### config.mk
export PLATFORM = ihp-sg13g2
export DESIGN_NAME = player_input_capture
export DESIGN_NICKNAME = d
export VERILOG_FILES = /design/src/rtl/simon_pkg.sv /design/src/rtl/player_input_capture_input_sync.sv /design/src/rtl/player_input_capture.sv
export SDC_FILE = /design/constraint.sdc
export NUM_CORES = 1
export LEC_CHECK = 0
export ABC_CLOCK_PERIOD_IN_PS = 1600
export BUFFER_PORTS_ARGS = -buffer_cell sg13g2_buf_2
export CORE_MARGIN = 24
export CORE_UTILIZATION = 40
export CTS_BUF_LIST = sg13g2_buf_4
export DETAILED_ROUTE_END_ITERATION = 7
export PLACE_DENSITY = 0.65
export SETUP_SLACK_MARGIN = 0.5
export SYNTH_ARGS = -nofsm -noshare
export SYNTH_HDL_FRONTEND = slang
export SYNTH_SLANG_ARGS = --single-unit
### constraint.sdc
create_clock -name clk -period 1.6 [get_ports clk]
set_clock_uncertainty 0.05 [all_clocks]
set_input_delay 0.32 -clock clk [delete_from_list [all_inputs] [get_ports clk]]
set_output_delay 0.32 -clock clk [all_outputs]
set_load 0.02 [all_outputs]
### src/rtl/simon_pkg.sv
// Shared types and constants for the Simon game datapath: colour encoding,
// packed sequence geometry and the button-capture state machine encoding.
package simon_pkg;

    typedef logic [1:0] colour_t;

    localparam colour_t COL_RED    = 2'd0;
    localparam colour_t COL_GREEN  = 2'd1;
    localparam colour_t COL_BLUE   = 2'd2;
    localparam colour_t COL_YELLOW = 2'd3;

    localparam int unsigned SEQ_W     = 32;
    localparam int unsigned MAX_STEPS = 16;

    typedef enum logic [2:0] {
        CAP_IDLE,
        CAP_ARMED,
        CAP_WAIT_PRESS,
        CAP_DEBOUNCE,
        CAP_WAIT_RELEASE,
        CAP_DONE
    } cap_state_t;

    // True when exactly one button bit is set.
    function automatic logic is_onehot(input logic [3:0] b);
        return (b != 4'd0) && ((b & (b - 4'd1)) == 4'd0);
    endfunction

    // Colour code is the index of the set bit; only meaningful for one-hot input.
    function automatic colour_t onehot_colour(input logic [3:0] b);
        colour_t c;
        c = COL_RED;
        if (b[1]) c = COL_GREEN;
        if (b[2]) c = COL_BLUE;
        if (b[3]) c = COL_YELLOW;
        return c;
    endfunction

endpackage

### src/rtl/player_input_capture_input_sync.sv
// Two-flop synchroniser for asynchronous button inputs.
module input_sync #(
    parameter int unsigned W = 4
) (
    input  logic         clk,
    input  logic         rst_n,
    input  logic [W-1:0] d,
    output logic [W-1:0] q
);

    logic [W-1:0] meta;

    // Two register stages to settle metastability before the FSM sees the inputs.
    always_ff @(posedge clk) begin
        if (!rst_n) begin
            meta <= '0;
            q    <= '0;
        end else begin
            meta <= d;
            q    <= meta;
        end
    end

endmodule

### src/rtl/player_input_capture.sv
// Captures debounced, validated player button presses into a packed
// 2-bit-per-step sequence word for comparison against the stored sequence.
// Optional macro INPUT_SYNC_EN inserts a 2-flop synchroniser on buttons.
module player_input_capture
    import simon_pkg::*;
#(
    parameter int unsigned DEBOUNCE_CYCLES = 4,
    parameter int unsigned TIMEOUT_CYCLES  = 1024
) (
    input  logic             clk,
    input  logic             rst_n,
    input  logic             en,
    input  logic [3:0]       buttons,
    input  logic [3:0]       seq_len,
    output logic             press_valid,
    output colour_t          press_colour,
    output logic [SEQ_W-1:0] seq_out,
    output logic             complete,
    output logic             timeout,
    output logic             err_multi
);

    localparam int unsigned IDLE_W = $clog2(TIMEOUT_CYCLES);
    localparam logic [7:0]        DEB_LAST  = 8'(DEBOUNCE_CYCLES - 1);
    localparam logic [IDLE_W-1:0] IDLE_LAST = IDLE_W'(TIMEOUT_CYCLES - 1);

    cap_state_t        state;
    logic [3:0]        btn;
    logic [3:0]        candidate;
    logic [4:0]        count;
    logic [7:0]        deb_cnt;
    logic [IDLE_W-1:0] idle_cnt;
    logic [4:0]        target;

`ifdef INPUT_SYNC_EN
    input_sync #(.W(4)) u_input_sync (
        .clk   (clk),
        .rst_n (rst_n),
        .d     (buttons),
        .q     (btn)
    );
`else
    assign btn = buttons;
`endif

    assign target = {1'b0, seq_len} + 5'd1;

    // Capture FSM: arm on quiet buttons, debounce each press, record one-hot
    // colours, and finish on expected count or inactivity timeout.
    always_ff @(posedge clk) begin
        if (!rst_n) begin
            state        <= CAP_IDLE;
            candidate    <= '0;
            count        <= '0;
            deb_cnt      <= '0;
            idle_cnt     <= '0;
            press_valid  <= 1'b0;
            press_colour <= COL_RED;
            seq_out      <= '0;
            complete     <= 1'b0;
            timeout      <= 1'b0;
            err_multi    <= 1'b0;
        end else begin
            press_valid <= 1'b0;
            case (state)
                CAP_IDLE: begin
                    if (en) begin
                        state     <= CAP_ARMED;
                        seq_out   <= '0;
                        count     <= '0;
                        timeout   <= 1'b0;
                        err_multi <= 1'b0;
                        deb_cnt   <= '0;
                        idle_cnt  <= '0;
                    end
                end
                CAP_DONE: begin
                    if (!en) begin
                        state    <= CAP_IDLE;
                        complete <= 1'b0;
                    end
                end
                default: begin
                    // Dropping en mid-round aborts; captured data is left in place.
                    if (!en) begin
                        state    <= CAP_IDLE;
                        deb_cnt  <= '0;
                        idle_cnt <= '0;
                    end else begin
                        case (state)
                            CAP_ARMED: begin
                                if (btn == 4'd0) begin
                                    if (deb_cnt == DEB_LAST) begin
                                        state    <= CAP_WAIT_PRESS;
                                        deb_cnt  <= '0;
                                        idle_cnt <= '0;
                                    end else begin
                                        deb_cnt <= deb_cnt + 8'd1;
                                    end
                                end else begin
                                    deb_cnt <= '0;
                                end
                            end
                            CAP_WAIT_PRESS: begin
                                if (btn != 4'd0) begin
                                    candidate <= btn;
                                    deb_cnt   <= '0;
                                    idle_cnt  <= '0;
                                    state     <= CAP_DEBOUNCE;
                                end else if (idle_cnt == IDLE_LAST) begin
                                    timeout  <= 1'b1;
                                    complete <= 1'b1;
                                    idle_cnt <= '0;
                                    state    <= CAP_DONE;
                                end else begin
                                    idle_cnt <= idle_cnt + 1'b1;
                                end
                            end
                            CAP_DEBOUNCE: begin
                                if (btn == 4'd0) begin
                                    deb_cnt <= '0;
                                    state   <= CAP_WAIT_PRESS;
                                end else if (btn != candidate) begin
                                    candidate <= btn;
                                    deb_cnt   <= '0;
                                end else if (deb_cnt == DEB_LAST) begin
                                    if (is_onehot(candidate)) begin
                                        seq_out[{count[3:0], 1'b0} +: 2] <= onehot_colour(candidate);
                                        press_colour <= onehot_colour(candidate);
                                        press_valid  <= 1'b1;
                                        count        <= count + 5'd1;
                                    end else begin
                                        err_multi <= 1'b1;
                                    end
                                    deb_cnt <= '0;
                                    state   <= CAP_WAIT_RELEASE;
                                end else begin
                                    deb_cnt <= deb_cnt + 8'd1;
                                end
                            end
                            CAP_WAIT_RELEASE: begin
                                if (btn == 4'd0) begin
                                    if (deb_cnt == DEB_LAST) begin
                                        deb_cnt <= '0;
                                        if (count == target) begin
                                            complete <= 1'b1;
                                            state    <= CAP_DONE;
                                        end else begin
                                            idle_cnt <= '0;
                                            state    <= CAP_WAIT_PRESS;
                                        end
                                    end else begin
                                        deb_cnt <= deb_cnt + 8'd1;
                                    end
                                end else begin
                                    deb_cnt <= '0;
                                end
                            end
                            default: state <= CAP_IDLE;
                        endcase
                    end
                end
            endcase
        end
    end

endmodule

==> flow_summary.json, run 1 <==
{
  "run_status": "complete, but fails checks",
  "violations": "max-fanout violations",
  "diodes": 0,
  "pwr-share-clk": 0.244,
  "drv_fanout": 1,
  "peakVddDrop_mv": 9.80,
  "cts.sinks": 68,
  "gp_congestion": 0.477,
  "min_period_ns": 1.39,
  "ys_seq_area_frac": 0.431,
  "grtUsageTotal": 0.0607,
  "dpl.hpwl_mm": 11.7,
  "grt_pass1_vias": 3922,
  "finalPower_mw": 3.43,
  "detailed_place.area_mm2": 0.00869,
  "numPlacedInstances": 644,
  "syn_area_mm2": 0.00773,
  "routed_wl_mm": 15.5,
  "cp_max_fo": 8,
  "wl_per_cell_um": 21.7,
  "rows": 36,
  "hold_ws_ns": 0.193,
  "cts_tree": "built",
  "grt_max_degree": 17,
  "vias": 3997,
  "via_per_inst": 5.57,
  "slew_violations": 0,
  "rr_worst_depth": 8,
  "metal4WireLength_um": 559,
  "worstMarginPinSlew_ns": 0.253,
  "min_period_over_period": 0.867,
  "cts_root_buf": "buf_4",
  "fin_area_mm2": 0.00958,
  "die_y_um": 187,
  "initial_core_util": 0.409,
  "synth_cell_types": 38,
  "n_fill_cell": 1134,
  "clk_pin_slew_ns": 0.04,
  "die_x_um": 187,
  "synth_seq_cells": 68,
  "drive_above_1_share": 0.218,
  "synth_ff_type": "dfrbpq_1",
  "antenna_found_initial": 0,
  "ant_nets": 0,
  "yosys_warnings": 1,
  "drc": 0,
  "layout_commonest_cell": "tiehi",
  "critPathKind": "reg -> reg",
  "worstPathArrival_ns": 1.50,
  "firstDrtPassIters": 4,
  "die_area_mm2": 0.0350,
  "cts_made_buffers": 17,
  "p_switching_uw": 601,
  "seq_power_share": 0.672,
  "setup_violations": 0,
  "grt_first_pass_wirelength_mm": 24.3,
  "synth_area_leaders": "dfrbpq_1, o21ai_1, nor2_1, mux2_1, a21oi_1",
  "drv_cap": 0,
  "numPortBuffers": 48,
  "taps": 0,
  "fin_cells": 717,
  "synth_top_area_cell": "dfrbpq_1",
  "clockBufferDepth": 2,
  "hold_viol": 0,
  "powerDensity_mw_per_mm2": 358,
  "intPower_mw": 2.83,
  "synth_top_area_frac": 0.431,
  "dr.first_iter.drc_count": 214,
  "cp-start-kind": "flop",
  "ioPinCount": 49,
  "swShare": 0.175,
  "slew_headroom": 0.899,
  "clk_latency_ns": 0.28,
  "final_nets": 718,
  "fmax_mhz": 721,
  "hold_buffers": 0,
  "syn_avg_cell_area_um2": 14.8,
  "coreArea_mm2": 0.0189,
  "cts.htree.levels": 4,
  "grt_overflow_total": 0,
  "end_kind": "flop",
  "hp-class": "in -> reg",
  "combPwrFrac": 0.083,
  "hold_depth": 3,
  "power_leakage_nw": 617,
  "required_ns": 1.72,
  "synthToLayoutAreaGrowth_pct": 23.9,
  "final_cell_mix": "tiehi, buf_1, buf_2",
  "rsz0062_at_grt": "true",
  "dr_wl_metal3_mm": 6.28,
  "wl_metal2_mm": 8.71,
  "synthCells": 523
}
## kinds of logic (layout without fill, tap and decap cells)
family / count (synthesis) / count (layout) / synth area share
buffers and inverters: 65 / 192 / 0.0721
DFF: 68 / 68 / 0.431
and+or+nand+nor: 248 / 248 / 0.289
muxes: 20 / 20 / 0.0469
other: 1 / 68 / 0.000939
xor gates and xnor gates: 15 / 15 / 0.0282
AOI/OAI and AO/OA: 106 / 106 / 0.132
## metal layers
metal   track usage  vias up  share of wire
Metal1            -     2132              -
Metal2        0.162     1757           0.56
Metal3       0.0873      108           0.40
Metal4      0.00208        0          0.036
Metal5            0        -              0
## Yosys cell counts (9+ instances only)
cell type	instances
dfrbpq_1	68
nor2_1	53
o21ai_1	53
nand2_1	47
a21oi_1	39
and2_1	34
buf_1	27
nand3_1	24
inv_1	21
mux2_1	20
nand2b_1	14
nand4_1	13
nand3b_1	11
buf_2	9
nor2b_1	9
xor2_1	9
## what timing repair did
action / CTS / global route
gates resized for setup: 45 / 12
setup endpoints to repair: 65 / 65
setup buffers: 36 / 8
hold endpoints to repair: 0 / 0
pin swaps: 33 / 13
## flip-flops by register name, summed over array words and instances (netlist names)
| signal | cells |
|---|---|
| seq_out | 32 |
| idle_cnt | 10 |
| deb_cnt | 8 |
| count | 5 |
| candidate | 4 |
| state | 3 |
| press_colour | 2 |
| complete | 1 |
| err_multi | 1 |
| press_valid | 1 |
| timeout | 1 |
## cell type report
class	count	area (µm²)	area share
multi-input combinational	389	4000	0.418
sequential	68	3350	0.350
timing repair buffer	142	1300	0.136
tie	68	494	0.0515
clock buffer	17	247	0.0258
inverter	21	118	0.0123
clock inverter	12	65.3	0.00682
## metrics by stage
| step | utilization | setup slack (ns) | TNS, ns |
|---|---|---|---|
| after CTS | 0.500 | 0.243 | 0 |
| after detailed placement | 0.460 | -0.00859 | -0.00859 |
| after global routing | 0.507 | 0.102 | 0 |
| final | 0.507 | 0.212 | 0 |
| after floorplan | - | 0.130 | 0 |
| after global placement | 0.460 | 0.0724 | 0 |
## worst max-delay path, cell delays in order, from the launching register on
cell      delay, ns
dfrbpq_2       0.21
xor2_1         0.11
nor4_2         0.19
buf_2          0.13
and3_1         0.13
a21oi_2        0.08
buf_8          0.10
or2_1          0.12
mux2_1         0.14
## final timing paths
| path | from | endpoint | slack (ns) |
|---|---|---|---|
| min reg2reg | seq_out[17] | seq_out[17] | 0.25 |
| min | buttons[0] | candidate[0] | 0.19 |
| max reg2reg | candidate[1] | seq_out[5] | 0.21 |
| max | candidate[1] | seq_out[5] | 0.21 |
## power groups by stage
stage / sequential (mW) / clock, mW / combinational (mW)
floorplan: 2.33 / 0 / 0.204
global placement: 2.33 / 0 / 0.253
detailed placement: 2.33 / 0 / 0.255
CTS: 2.30 / 0.870 / 0.275
global route: 2.30 / 0.942 / 0.314
finish: 2.30 / 0.837 / 0.286
(Power assumes the default switching activity.)
==> inputs of run 2 (changes only) <==
--- a/config.mk
+++ b/config.mk
@@ -12,6 +12,7 @@
 export CTS_BUF_LIST = sg13g2_buf_4
 export DETAILED_ROUTE_END_ITERATION = 7
 export PLACE_DENSITY = 0.65
+export RECOVER_POWER = 50
 export SETUP_SLACK_MARGIN = 0.5
 export SYNTH_ARGS = -nofsm -noshare
 export SYNTH_HDL_FRONTEND = slang
==> constraint.sdc (replaced) <==
create_clock -name clk -period 1.6 [get_ports clk]
set_clock_uncertainty 0.05 [all_clocks]
set_input_delay 0.32 -clock clk [delete_from_list [all_inputs] [get_ports clk]]
set_output_delay 0.32 -clock clk [all_outputs]
set_load 0.005 [all_outputs]
==> flow_summary.json, run 2 (same netlist as run 1, synthesis figures left out) <==
{
  "numPlacedInstances": 645,
  "crit_path_top_delay_cell": "nor3_1",
  "largest_reg_flops": 32,
  "final_cell_mix": "buf_1, tiehi, dfrbpq_1",
  "drv_fanout": 1,
  "cts.sinks": 68,
  "place_ws_ns": 0.0194,
  "intPower_mw": 2.84,
  "seq_power_share": 0.666,
  "run_status": "complete, but fails checks",
  "final_nets": 731,
  "hold_viol": 0,
  "fin_cells": 730,
  "regArea_mm2": 0.00336,
  "dpl.hpwl_mm": 12.0,
  "slew_violations": 0,
  "drc": 0,
  "rrSetupSlack_ns": 0.20,
  "powerDensity_mw_per_mm2": 359,
  "grt_max_degree": 17,
  "drv_cap": 0,
  "worst_slack_ns": 0.203,
  "coreArea_mm2": 0.0189,
  "cp-start-kind": "flop",
  "cts.htree.levels": 4,
  "end_kind": "flop",
  "cts_root_buf": "buf_4",
  "initial_core_util": 0.409,
  "path_cells": "buf_8, nand2_1, nor3_1, nand3_1, o21ai_1, buf_1, nand3b_1, a21oi_2",
  "crit_cells": 8,
  "clockBufferDepth": 2,
  "antenna_found_initial": 0,
  "routed_wl_mm": 16.0,
  "die_area_mm2": 0.0350,
  "fin_area_mm2": 0.00964,
  "min_period_ns": 1.40,
  "combPwrFrac": 0.087,
  "power_leakage_nw": 611,
  "worstMarginPinSlew_ns": 0.311,
  "die_y_um": 187,
  "hp-start": "buttons[1]",
  "clk_latency_ns": 0.29,
  "vias": 4147,
  "gp_congestion": 0.463,
  "diodes": 0,
  "min_period_over_period": 0.873,
  "setup_tns_ns": 0,
  "path_buf_inv": 2,
  "cts_made_buffers": 17,
  "numPortBuffers": 48,
  "synthToLayoutAreaGrowth_pct": 24.7,
  "required_ns": 1.71,
  "slowest_delay_ns": 0.29,
  "worstPathArrival_ns": 1.50,
  "r2r-start": "state[1]",
  "setup_violations": 0,
  "detailed_place.area_mm2": 0.00871,
  "multiInputGateArea_mm2": 0.00402,
  "hold_ws_ns": 0.191,
  "dr.first_iter.drc_count": 192,
  "layout_commonest_cell": "buf_1",
  "cts_tree": "built",
  "ant_nets": 0,
  "violations": "max-fanout violations",
  "drive_above_1_share": 0.173,
  "rsz0062_at_grt": "true",
  "die_x_um": 187,
  "hold_depth": 3,
  "slew_headroom": 0.876,
  "largest_register": "seq_out",
  "wl_per_cell_um": 22.0,
  "taps": 0,
  "firstDrtPassIters": 4,
  "rows": 36,
  "grt_first_pass_wirelength_mm": 25.6,
  "fmax_mhz": 716,
  "p_switching_uw": 622,
  "hp-class": "in -> reg",
  "via_per_inst": 5.68,
  "pwr-share-clk": 0.247,
  "grt_overflow_total": 0,
  "peakVddDrop_mv": 4.03,
  "n_fill_cell": 1148,
  "cp_max_fo": 8,
  "top_regs": "seq_out: 32 flops, idle_cnt: 10 flops, deb_cnt: 8 flops",
  "swShare": 0.180,
  "hold_end": "candidate[1]",
  "crit_family": "simple AND/OR/NAND/NOR gates",
  "clk_pin_slew_ns": 0.05,
  "rr_worst_depth": 8,
  "timing.rr.end": "deb_cnt[0]",
  "ioPinCount": 49,
  "grtUsageTotal": 0.0632,
  "grt_pass1_vias": 4131,
  "critPathKind": "reg -> reg"
}
[run 2: cell count changes in the layout (fill, tap and decap cells not counted), sizes merged]
cell,delta
buf,+13
[run 2: what timing repair did]
action                     in CTS  in global routing
resized for setup              53                 17
hold buffers                    0                  0
setup endpoints to repair      67                 68
pin swaps                      24                 27
setup buffers                  38                 18
[run 2: worst max path at each step]
stage | startpoint | end | slack, ns
final | state[1] | deb_cnt[0] | 0.20
after CTS | candidate[2] | seq_out[5] | 0.24
after floorplan | buttons[3] | seq_out[7] | 0.13
after global placement | buttons[3] | seq_out[13] | 0.03
after global routing | state[1] | deb_cnt[0] | 0.09
after detailed placement | seq_len[2] | idle_cnt[6] | 0.02
[run 2: per-layer routing]
metal / global-route usage / vias up / wire [µm]
Metal2: 0.171 / 1850 / 8890
Metal4: 0.00248 / 0 / 737
Metal1: - / 2158 / -
Metal3: 0.0893 / 139 / 6420
Metal5: 0 / - / 0
[run 2: worst reg2reg max path, stage by stage (launching register included)]
cell and delay [ns]:
dfrbpq_1 0.21, buf_8 0.09, nand2_1 0.07, nor3_1 0.29
nand3_1 0.17, o21ai_1 0.09, buf_1 0.11, nand3b_1 0.10
a21oi_2 0.07
[run 2: final cells by class]
class	instances	area share
clock buffers	17	0.0256
multi-input cells	389	0.417
repair buffers	155	0.139
flip-flops and latches	68	0.348
clock inverters	12	0.00678
inverters	21	0.0122
tie cells	68	0.0512
[run 2: per-stage QoR]
step	util	power, mW
final	0.511	3.46
after global routing	0.511	3.58
after CTS	0.505	3.47
after detailed placement	0.461	2.59
after global placement	0.461	2.59
after floorplan	-	2.53
[run 2: power groups by stage]
stage	combinational, mW	sequential (mW)	clock [mW]
global placement	0.254	2.33	0
global route	0.330	2.30	0.953
CTS	0.286	2.30	0.886
detailed placement	0.259	2.33	0
finish	0.301	2.30	0.854
floorplan	0.204	2.33	0
==> inputs of run 3 (changes only) <==
--- a/config.mk
+++ b/config.mk
@@ -5,6 +5,7 @@
 export SDC_FILE = /design/constraint.sdc
 export NUM_CORES = 1
 export LEC_CHECK = 0
+export ABC_AREA = 1
 export ABC_CLOCK_PERIOD_IN_PS = 1600
 export BUFFER_PORTS_ARGS = -buffer_cell sg13g2_buf_2
 export CORE_MARGIN = 24
==> flow_summary.json, run 3 <==
{
  "detailed_place.area_mm2": 0.00875,
  "grt_overflow_total": 0,
  "cp_max_fo": 4,
  "syn_avg_cell_area_um2": 13.3,
  "final_util": 0.566,
  "firstDrtPassIters": 4,
  "required_ns": 1.72,
  "metal4WireLength_um": 820,
  "clk_latency_ns": 0.29,
  "grt_max_degree": 17,
  "dr.first_iter.drc_count": 254,
  "synth_ff_type": "dfrbpq_1",
  "synth_seq_cells": 68,
  "rsz0062_at_grt": "true",
  "diodes": 0,
  "syn_area_mm2": 0.00757,
  "synth_top_area_frac": 0.440,
  "end_kind": "flop",
  "n_fill_cell": 1088,
  "fmax_mhz": 690,
  "synth_top_area_cell": "dfrbpq_1",
  "ant_nets": 0,
  "worst_slack_ns": 0.150,
  "layout_commonest_cell": "buf_1",
  "rrSetupSlack_ns": 0.15,
  "die_area_mm2": 0.0344,
  "gp_congestion": 0.470,
  "synth.most_common_cell": "nand2_1",
  "synth_area_leaders": "dfrbpq_1, nand2_1, a21oi_1, nor2_1, nand3_1",
  "synthCells": 569,
  "final_cell_mix": "buf_1, nand2_1, tiehi",
  "peakVddDrop_mv": 7.38,
  "synth_cell_types": 27,
  "cts_tree": "built",
  "dpl.hpwl_mm": 12.1,
  "largest_register": "seq_out",
  "slew_headroom": 0.905,
  "die_x_um": 186,
  "numPortBuffers": 48,
  "initial_core_util": 0.417,
  "worstMarginPinSlew_ns": 0.238,
  "taps": 0,
  "drc": 0,
  "regArea_mm2": 0.00336,
  "grtUsageTotal": 0.0668,
  "largest_reg_flops": 32,
  "synthTopCellsByCount": "nand2_1, dfrbpq_1, nor2_1, a21oi_1, nand3_1",
  "synthToLayoutAreaGrowth_pct": 35.8,
  "fin_area_mm2": 0.0103,
  "fin_cells": 823,
  "hold_buffers": 0,
  "cts.sinks": 68,
  "slew_violations": 0,
  "cts_root_buf": "buf_4",
  "numPlacedInstances": 699,
  "antenna_found_initial": 0,
  "critPathKind": "reg -> reg",
  "cts_made_buffers": 17,
  "die_y_um": 186,
  "via_per_inst": 5.38,
  "dr_wl_metal3_mm": 6.19,
  "min_period_over_period": 0.906,
  "hp-class": "in -> reg",
  "cp-start-kind": "flop",
  "run_status": "complete, but fails checks",
  "multiInputGateArea_mm2": 0.00406,
  "vias": 4430,
  "cts.htree.levels": 4,
  "setup_violations": 0,
  "min_period_ns": 1.45,
  "grt_pass1_vias": 4283,
  "ioPinCount": 49,
  "final_nets": 824,
  "power_leakage_nw": 531,
  "place_ws_ns": -0.0586,
  "ys_seq_area_frac": 0.440,
  "drv_fanout": 1,
  "wl_metal2_mm": 9.94,
  "grt_first_pass_wirelength_mm": 26.5,
  "worstPathArrival_ns": 1.57,
  "drv_cap": 0,
  "powerDensity_mw_per_mm2": 475,
  "yosys_warnings": 1,
  "wl_per_cell_um": 20.6,
  "drive_above_1_share": 0.255,
  "routed_wl_mm": 17.0,
  "hold_viol": 0,
  "clockBufferDepth": 2,
  "violations": "max-fanout violations",
  "clk_pin_slew_ns": 0.05,
  "coreArea_mm2": 0.0182,
  "top_regs": "seq_out: 32 flops, idle_cnt: 10 flops, deb_cnt: 8 flops",
  "rows": 35
}
[run 3: critical path, stage by stage, from the launching register on]
cell and delay, ns:
dfrbpq_2 0.21, nor2_2 0.08, nand2_1 0.15, nor2_2 0.10, buf_2 0.10, buf_1 0.06, buf_1 0.07, buf_1 0.07
buf_1 0.06, buf_1 0.06, buf_1 0.06, buf_1 0.07, buf_1 0.08, buf_1 0.08, nor3_2 0.03
[run 3: through the flow]
step / setup TNS (ns) / hold WS (ns) / power, mW
floorplan: 0 / 0.201 / 3.31
global placement: 0 / 0.212 / 3.55
detailed placement: -0.316 / 0.223 / 3.57
CTS: 0 / 0.200 / 4.71
global route: 0 / 0.184 / 5.14
finish: 0 / 0.215 / 4.88
[run 3: kinds of logic (layout without fill, tap and decap cells)]
kind of cell	after synthesis	in the layout	synth area share
AO/OA/AOI/OAI	98	98	0.119
XOR/XNOR	9	9	0.0173
buffers and inverters	75	262	0.0726
flip-flops	68	68	0.440
other	1	68	0.000959
AND/OR/NAND/NOR	318	318	0.350
[run 3: report_power, final]
part           total [mW]  internal, mW  switching, mW
combinational        1.55         0.659          0.896
clock               0.845         0.409          0.435
sequential           2.48          2.44         0.0433
[run 3: path summary, 6_finish.rpt]
path	depth (start not counted)	start	end
min	3	buttons[2]	candidate[2]
max	14	state[0]	err_multi
min reg2reg	1	count[4]	count[4]
max reg2reg	14	state[0]	err_multi
[run 3: timing repair]
item	in CTS	in global routing
pin swaps	45	53
setup endpoints to repair	67	68
endpoints found under the hold margin	0	0
resized for setup	73	58
setup buffers	73	22
[run 3: metal layers]
metal   part of all wire  up-vias  global-route usage
Metal1                 -     2342                   -
Metal2              0.59     1932               0.188
Metal3              0.36      154              0.0896
Metal4             0.048        2            0.000917
Metal5           0.00047        -                   0
[run 3: final cells by class]
| class | count | area share |
|---|---|---|
| clock inverters | 12 | 0.00636 |
| clock buffers | 17 | 0.0240 |
| repair buffers | 184 | 0.166 |
| inverters | 49 | 0.0335 |
| tie cells | 68 | 0.0480 |
| multi-input cells | 425 | 0.395 |
| flip-flops and latches | 68 | 0.327 |
